### config.mk
export PLATFORM = asap7
export DESIGN_NAME = mc_route_split
export DESIGN_NICKNAME = d
export VERILOG_FILES = /design/src/rtl/noc_route_pkg.sv /design/src/rtl/mc_partition.sv /design/src/rtl/mc_route_split.sv
export SDC_FILE = /design/constraint.sdc
export NUM_CORES = 1
export LEC_CHECK = 0
export BUFFER_PORTS_ARGS = -buffer_cell BUFx2_ASAP7_75t_R
export CORE_MARGIN = 2.5
export CORE_UTILIZATION = 49
export CORNER = BC
export CTS_CLUSTER_SIZE = 40
export DETAILED_ROUTE_END_ITERATION = 10
export PLACE_DENSITY = 0.69
export SKIP_CTS_REPAIR_TIMING = 1
export SLEW_MARGIN = 0
export SYNTH_ARGS = -nofsm -noshare
export SYNTH_HDL_FRONTEND = slang
export SYNTH_SLANG_ARGS = --single-unit
### constraint.sdc
# times in ps, capacitances in fF
create_clock -name clk -period 330 [get_ports clk]
set_clock_uncertainty 20 [all_clocks]
set_input_delay 49.5 -clock clk [delete_from_list [all_inputs] [get_ports clk]]
set_output_delay 49.5 -clock clk [all_outputs]
set_load 3 [all_outputs]
### src/rtl/noc_route_pkg.sv
// Shared route definitions for the XY mesh router: port codes, request types,
// route-unit state encoding and the dimension-order port decision.
package noc_route_pkg;

  localparam int NPORTS = 5;

  localparam logic [2:0] PORT_L = 3'd0;
  localparam logic [2:0] PORT_N = 3'd1;
  localparam logic [2:0] PORT_E = 3'd2;
  localparam logic [2:0] PORT_S = 3'd3;
  localparam logic [2:0] PORT_W = 3'd4;

  localparam logic UNICAST   = 1'b0;
  localparam logic MULTICAST = 1'b1;

  typedef enum logic [0:0] {
    ST_IDLE  = 1'b0,
    ST_ISSUE = 1'b1
  } route_state_e;

  // X is resolved before Y, so a destination leaves on E/W until its column matches.
  function automatic logic [2:0] xy_port(input int dx, input int dy, input int mx, input int my);
    logic [2:0] p;
    if (dx > mx) begin
      p = PORT_E;
    end else if (dx < mx) begin
      p = PORT_W;
    end else if (dy > my) begin
      p = PORT_S;
    end else if (dy < my) begin
      p = PORT_N;
    end else begin
      p = PORT_L;
    end
    return p;
  endfunction

endpackage

### src/rtl/mc_partition.sv
// Combinational split of a multicast bitmap into per-port subsets, plus the
// output port for a unicast destination id.
module mc_partition
  import noc_route_pkg::*;
#(
  parameter int  XDIM    = 5,
  parameter int  YDIM    = 4,
  parameter int  MY_XPOS = 0,
  parameter int  MY_YPOS = 0,
  localparam int NODES   = XDIM * YDIM,
  localparam int NODEW   = $clog2(NODES)
) (
  input  logic [NODEW-1:0]              in_addr,
  input  logic [NODES-1:0]              in_mask,
  output logic [NPORTS-1:0][NODES-1:0]  sub_mask,
  output logic [2:0]                    uni_port
);

  // Each node's port is a constant of its index, so this reduces to wiring.
  always_comb begin
    sub_mask = '0;
    for (int i = 0; i < NODES; i++) begin
      sub_mask[xy_port(i / YDIM, i % YDIM, MY_XPOS, MY_YPOS)][i] = in_mask[i];
    end
  end

  // Unicast port decode; out-of-range ids are filtered by the caller.
  always_comb begin
    uni_port = xy_port(int'(in_addr) / YDIM, int'(in_addr) % YDIM, MY_XPOS, MY_YPOS);
  end

endmodule

### src/rtl/mc_route_split.sv
// Route unit for the router input stage: accepts one head request, partitions
// it per output port and issues one port request per cycle in L,N,E,S,W order.
module mc_route_split
  import noc_route_pkg::*;
#(
  parameter int  XDIM    = 5,
  parameter int  YDIM    = 4,
  parameter int  MY_XPOS = 0,
  parameter int  MY_YPOS = 0,
  localparam int NODES   = XDIM * YDIM,
  localparam int NODEW   = $clog2(NODES)
) (
  input  logic             clk,
  input  logic             rst_,
  input  logic             in_valid,
  output logic             in_ready,
  input  logic             in_type,
  input  logic [NODEW-1:0] in_addr,
  input  logic [NODES-1:0] in_mask,
  output logic             out_valid,
  input  logic             out_ready,
  output logic [2:0]       out_port,
  output logic             out_type,
  output logic [NODEW-1:0] out_addr,
  output logic [NODES-1:0] out_mask,
  output logic             out_last,
  output logic             err
);

  route_state_e                 state_r, state_s;
  logic [NPORTS-1:0]            pend_r, pend_s;
  logic [NPORTS-1:0][NODES-1:0] sub_r, sub_s, part_mask_s;
  logic                         type_r, type_s;
  logic [NODEW-1:0]             addr_r, addr_s;
  logic                         drop_s;
  logic                         addr_ok_s;
  logic [2:0]                   uni_port_s;
  logic [2:0]                   next_port_s;

  function automatic logic [2:0] first_port(input logic [NPORTS-1:0] p);
    logic [2:0] r;
    r = PORT_L;
    for (int i = NPORTS - 1; i >= 0; i--) begin
      if (p[i]) begin
        r = 3'(i);
      end
    end
    return r;
  endfunction

  function automatic logic one_left(input logic [NPORTS-1:0] p);
    return (p != '0) && ((p & (p - NPORTS'(1))) == '0);
  endfunction

  mc_partition #(
    .XDIM    (XDIM),
    .YDIM    (YDIM),
    .MY_XPOS (MY_XPOS),
    .MY_YPOS (MY_YPOS)
  ) u_part (
    .in_addr  (in_addr),
    .in_mask  (in_mask),
    .sub_mask (part_mask_s),
    .uni_port (uni_port_s)
  );

  assign addr_ok_s   = (int'(in_addr) < NODES);
  assign next_port_s = first_port(pend_s);

  // Next-state logic: capture a head in IDLE, retire one pending port per handshake in ISSUE.
  always_comb begin
    state_s = state_r;
    pend_s  = pend_r;
    sub_s   = sub_r;
    type_s  = type_r;
    addr_s  = addr_r;
    drop_s  = 1'b0;
    case (state_r)
      ST_IDLE: begin
        if (in_valid) begin
          if (in_type == MULTICAST) begin
            if (in_mask == '0) begin
              drop_s = 1'b1;
            end else begin
              sub_s  = part_mask_s;
              type_s = MULTICAST;
              addr_s = '0;
              for (int p = 0; p < NPORTS; p++) begin
                pend_s[p] = |part_mask_s[p];
              end
              state_s = ST_ISSUE;
            end
          end else begin
            if (!addr_ok_s) begin
              drop_s = 1'b1;
            end else begin
              sub_s  = '0;
              type_s = UNICAST;
              addr_s = in_addr;
              pend_s = '0;
              pend_s[uni_port_s] = 1'b1;
              state_s = ST_ISSUE;
            end
          end
        end else begin
          state_s = ST_IDLE;
        end
      end
      ST_ISSUE: begin
        if (out_ready) begin
          pend_s[first_port(pend_r)] = 1'b0;
          if (pend_s == '0) begin
            state_s = ST_IDLE;
          end else begin
            state_s = ST_ISSUE;
          end
        end else begin
          state_s = ST_ISSUE;
        end
      end
      default: begin
        state_s = ST_IDLE;
        pend_s  = '0;
      end
    endcase
  end

  // State and output registers; outputs are loaded from the next pending set.
  always_ff @(posedge clk or negedge rst_) begin
    if (!rst_) begin
      state_r   <= ST_IDLE;
      pend_r    <= '0;
      sub_r     <= '0;
      type_r    <= UNICAST;
      addr_r    <= '0;
      in_ready  <= 1'b1;
      out_valid <= 1'b0;
      out_port  <= PORT_L;
      out_type  <= UNICAST;
      out_addr  <= '0;
      out_mask  <= '0;
      out_last  <= 1'b0;
      err       <= 1'b0;
    end else begin
      state_r   <= state_s;
      pend_r    <= pend_s;
      sub_r     <= sub_s;
      type_r    <= type_s;
      addr_r    <= addr_s;
      in_ready  <= (state_s == ST_IDLE);
      out_valid <= (state_s == ST_ISSUE);
      err       <= drop_s;
      if (state_s == ST_ISSUE) begin
        out_port <= next_port_s;
        out_type <= type_s;
        out_addr <= addr_s;
        out_mask <= sub_s[next_port_s];
        out_last <= one_left(pend_s);
      end else begin
        out_port <= PORT_L;
        out_type <= UNICAST;
        out_addr <= '0;
        out_mask <= '0;
        out_last <= 1'b0;
      end
    end
  end

endmodule

* Word-level counts from Yosys, hierarchy flattened *
Index checks and enable logic that the tools add are counted.

cells by class
  multiplexer cells = 60
  reductions and logical operators = 9
  bitwise gates (word level) = 5
  magnitude comparators = 10
  add/subtract/negate cells = 1

operators by type and width
  kind                   number
  $mux W100              5
  $bmux W20 S3           1
  $mux W5                11
  $mux W3                16
  $mux W20               2
  $mux W1                21
  $logic_not A20 Y1      1
  $reduce_or A16 Y1      1
  $lt A3 B4 Y1 const B   3
  $and A5 B5 Y5          2
  $logic_not A5 Y1       2
  $pmux W5 S2            1
  $demux W1 S3           2
  $ge A3 B1 Y1 const B   2
  $lt A5 B5 Y1 const B   1
  $not A5 Y5             1
  $reduce_bool A5 Y1     1
  $sub A5 B1 Y5 const B  1
  $gt A3 B1 Y1 const B   1
  $logic_and A1 B1 Y1    3
  $lt A3 B1 Y1 const B   1
  $reduce_or A3 Y1       1
  $gt A2 B1 Y1 const B   1
  $lt A2 B1 Y1 const B   1
  2 further kinds        3

word-level totals
  logic and storage cells = 101
  output and inout port bits = 33
  bits in registers = 144
  input bits = 30

* Depth between registers and ports, before layout *
  word-level depth = 23
  mapped depth = 11
  depth with buffers taken out = 8

* By module *
From an unflattened synthesis, not the netlist that was laid out.

unflattened totals
  cell total of the unflattened synthesis = 803
  area total of the unflattened synthesis = 115.197 sq um

modules (own cells, without submodules)
  module          area an instance (sq um)  cells an instance  sequential area each (sq um)  times used
  mc_route_split  107.425                   697                54.588                        1
  mc_partition    7.771                     106                0.000                         1

* Worst setup path after synthesis *
OpenSTA, ideal clock, no wires.

  path type = input port to flip-flop
  from = input in_valid
  to = register out_mask[0]
  buffers on the path = 3
  slack = 22.6 ps
  stages on the path = 11
  data required time = 295.3 ps
  setup time = 14.7 ps
  arrival = 272.7 ps
  path through = BUFx2 > AND2x2 > BUFx3 > OAI21x1 > AOI221x1 > OR3x1 > INVx1 > BUFx2 > AND3x1 > AO221x1 > OA31x2

between the ends
  elaborated cells between the ends (all ways) = 14
  those cells by class = mux: 14

RTL lines
  what                            RTL line               text
  start, declared                 mc_route_split.sv:15   input logic in_valid,
  $mux W5                         mc_route_split.sv:80   if (in_valid) begin
  $pmux W5 S2                     mc_route_split.sv:78   case (state_r)
  via pend_s[3]                   mc_route_split.sv:31   logic [NPORTS-1:0] pend_r, pend_s;
  $mux W3 (4 in series)           mc_route_split.sv:44   if (p[i]) begin
  $bmux W20 S3                    mc_route_split.sv:157  out_mask <= sub_s[next_port_s];
  $mux W20 (implied by the code)  mc_route_split.sv:157
  $mux W20                        mc_route_split.sv:153  if (state_s == ST_ISSUE) begin
  end signal, assigned            mc_route_split.sv:157
  end, declared                   mc_route_split.sv:25   output logic [NODES-1:0] out_mask,

The timed path passes the listed nets, and every way through them passes these cells. The select of a mux whose other input is x is not followed.

==> impl.org <==
** Critical path
- CP dominant cell by count :: OA21x2
- Data on the critical path arrives at its endpoint at roughly 350 ps.
- In this run the critical register-to-register path is launched from state_r.
- Critical R2R Capture :: out_mask[14]
- The worst register-to-register path has a depth of 8.
- Buffering stage count on the worst path with inverters included :: 2
- For this design, the slowest cell found on the critical path is DFFASRHQNx1.
- On the critical path the largest part of the delay comes from simple AND/OR/NAND/NOR gates.
- Of all nets on the critical path, the largest fanout is 24.
- STA classifies the critical path endpoint as a register.
- Type of element launching the critical path :: register
- Slowest stage delay, CP :: about 50 ps
- Cells traversed along the worst timing path :: AND2x2, OA21x2, OA21x2, BUFx6f, BUFx3, NOR2x1, OR5x1, AO32x1
- Class of the most critical setup path :: reg2reg
- Worst Path Required :: roughly 370 ps
- The setup check on the worst reg-to-reg path leaves a slack of between 15 and 20 ps.

** Routing
- Dividing the detail-routed wire length by the instance count gives between 2 and 2.5 um.
- In the detailed route, the total length drawn on M3 is between 1 and 1.5 mm.
- The first detailed-routing pass took 4 iterations.
- Via count :: 6925
- Summed over all layers, the routed wires come to approximately 2.3 mm.
- The count of nets left with antenna violations once routing finished came out at 0.
- Number of design-rule violations left by the first detailed-router iteration :: between 150 and 200
- Routed wl M4 :: 265 um
- Sum of routed wire segments on M2 :: 805 um
- For this run, design rule violations remaining after detail routing come to 0.
- Dividing the detail-routed via count by the number of cells gives 7.12.

** Layout
- Nets :: ~900
- Commonest cells after routing, fill and taps aside :: 144 x DFFASRHQNx1, 144 x TIEHIx1, 112 x BUFx2, 85 x NOR2x1, 69 x INVx1
- Relative to the synthesized area, the layout overhead comes to 23.6%.
- The sequential cells in the finished layout cover a total of approximately 55 um^2.
- Fill count :: roughly 950
- The number of antenna diodes in the final layout is 0.
- Measured on the finished design, the core utilization comes to between 60% and 70%.
- Fraction of final layout cells sized beyond drive strength 1 :: roughly 29%
- The multi-input combinational cells in the finished layout cover a total of ~34 um^2.

** Clocking
- The later pin in the worst-skew pair is clocked with a latency of approximately 63 ps.
- The root buffer cell chosen for the clock tree is BUFx4.
- The H-tree generated during clock tree synthesis spans 4 levels.
- Clock-pin slew was measured on the worst setup and hold paths at approximately 13 ps.
- CTS tree :: done
- Worst-case clock buffer depth :: 2
- TritonCTS Sinks :: about 140
- The number of clock buffers added by TritonCTS is 17.

** Synthesis
- Register bit total from synthesis :: roughly 140
- The synthesized netlist occupies a cell area of 96.0 um^2.
- Leading post-synthesis cells by cell area :: DFFASRHQNx1 57%, NOR2x1 7.7%, OR2x2 3.7%
- For this run, the number of Yosys warnings is 1.
- Each instance of the synthesized netlist takes up on average ~0.16 um^2.
- Count of distinct cell types in the synthesized netlist :: 34
- The share of the Yosys chip area taken by registers is ~57%.
- In this run the biggest area consumer among cell types represents roughly 57% of the synthesized area.
- The synthesized design spends more area on one cell type than any other, namely DFFASRHQNx1.
- Gate count after technology mapping :: between 600 and 700

** Timing
- Finish-stage setup viols :: 0
- In the final timing run, aggregate negative setup slack is 0 ps.
- Rel. slew slack :: between 50% and 60%
- The routed design could run at a clock period as short as 312 ps.
- Unrepaired setup endpoints after global routing :: no
- Number of max-slew violations in the final report :: 0
- Dividing the final minimum period by the clock period gives ~95%.
- Number of hold violations in the final report :: 0
- Based on the critical path, the design can be clocked at up to 3200 MHz.
- Transition time at the pin with the least slew margin :: about 130 ps

** Power
- Final Total Pwr :: 2.10 mW
- Worst VDD drop :: ~5000 uV
- Pleak :: approximately 52 nW
- Power per cell area :: 17700 nW/um^2

** Die
- Die Width :: between 15 and 20 um
- Die Height :: around 19 um
- After floorplanning, the core was sized to cover between 150 and 200 um^2.
- For this design the top-level I/O count stands at 63.
- Standard-cell row count :: between 50 and 60
- Initial Util :: 50.0%
- Die area :: ~360 um^2

** Min path
- The worst hold path begins at in_addr[3].
- The path class of the tightest hold or removal check is in2reg.
- Count of cells along the worst hold path :: 3
- Hold-critical path endpoint :: addr_r[3]

** Run
- Max-cap violations in this run came to 0.

** GRT
- Wire length of the first global-routing pass :: between 3 and 4 mm
- Overflow left after global routing :: 0
- Number of global-route vias before repair :: 5992
- Entering global routing, the biggest net connects 43 pins.
- Across every metal layer, demand over resource in global routing totals 7.22%.

** Place
- Hpwl dp :: 1.54 mm
- Buffers placed on the I/O ports in this run total 62.
- Routability congestion estimate :: around 0.57

** Status
- The flow ran to the end, and the final reports show no timing, DRC or antenna violations.
## logic make-up after synthesis
kind of cell,share of synthesized area [%]
other,0.0456
buffers and inverters,7.61
and+or+nand+nor,25.0
AOI/OAI and AO/OA,10.4
adders and majority gates,0.137
DFF,56.9
## tightest hold or removal path, stage by stage
cell	delay, ps
BUFx2	11
BUFx2	17
AO22x1	19
## sequential cells by signal (all words and copies together) (netlist names)
name,flops
addr_r,5
err,1
in_ready,1
out_addr,5
out_last,1
out_mask,20
out_port,3
out_type,1
pend_r,5
state_r,1
sub_r,100
type_r,1
## stage by stage
stage	cell area [um^2]	setup slack (ps)	cells	hold slack (ps)
after detailed placement	109	4.80	889	16.6
after floorplan	102	22.6	748	3.71
after global placement	109	5.22	889	16.6
final	119	17.7	972	3.80
after global routing	119	11.1	972	0.317
after CTS	115	21.9	921	-21.6
## how the worst max path moves through the flow
| stage | startpoint | end | depth (start not counted) |
|---|---|---|---|
| 6_report | state_r | out_mask[14] | 8 |
| 5_1_grt | state_r | out_mask[4] | 8 |
| 4_1_cts | state_r | out_mask[4] | 8 |
| 3_5_place_dp | in_mask[15] | out_mask[4] | 9 |
| 3_3_place_gp | in_mask[18] | out_mask[4] | 10 |
| 2_1_floorplan | in_valid | out_mask[0] | 11 |
## area by class of cell
| class | count | area share (%) |
|---|---|---|
| clock inverters | 14 | 2.09 |
| repair buffers | 144 | 9.74 |
| well taps | 102 | 2.51 |
| clock buffers | 18 | 3.04 |
| flip-flops and latches | 144 | 46.0 |
| tie cells | 144 | 5.31 |
| inverters | 70 | 2.59 |
| multi-input cells | 336 | 28.7 |
## cells in the mapped netlist, drive strengths merged
cell type / number
OR4: 28
OA21: 8
NOR2: 85
AND2: 14
OA211: 6
NAND2: 6
OR3: 25
AO22: 18
AOI221: 2
BUF: 54
AND4: 5
OR5: 19
AO31: 1
AND3: 9
MAJ: 1
OA31: 1
DFFASRHQN: 144
TIEHI: 1
AO32: 27
OR2: 41
AO221: 2
INV: 70
OAI21: 5
AO21: 8
AOI21: 3
NOR3: 2
AND5: 19
OA33: 1
## power breakdown
group          internal (mW)  switching, mW  total, mW
combinational          0.385          0.449      0.834
sequential             0.584         0.0419      0.625
clock                  0.339          0.302      0.641
total                   1.31          0.793       2.10
## metal layers
layer | global-route usage, % | part of all wire (%)
M2 | 16.9 | 36
M3 | 13.9 | 49
M4 | 2.18 | 12
M5 | 2.32 | 3.4
M6 | 0 | 0
M7 | 0 | 0
Note: power is estimated with default switching activity, not from simulation.
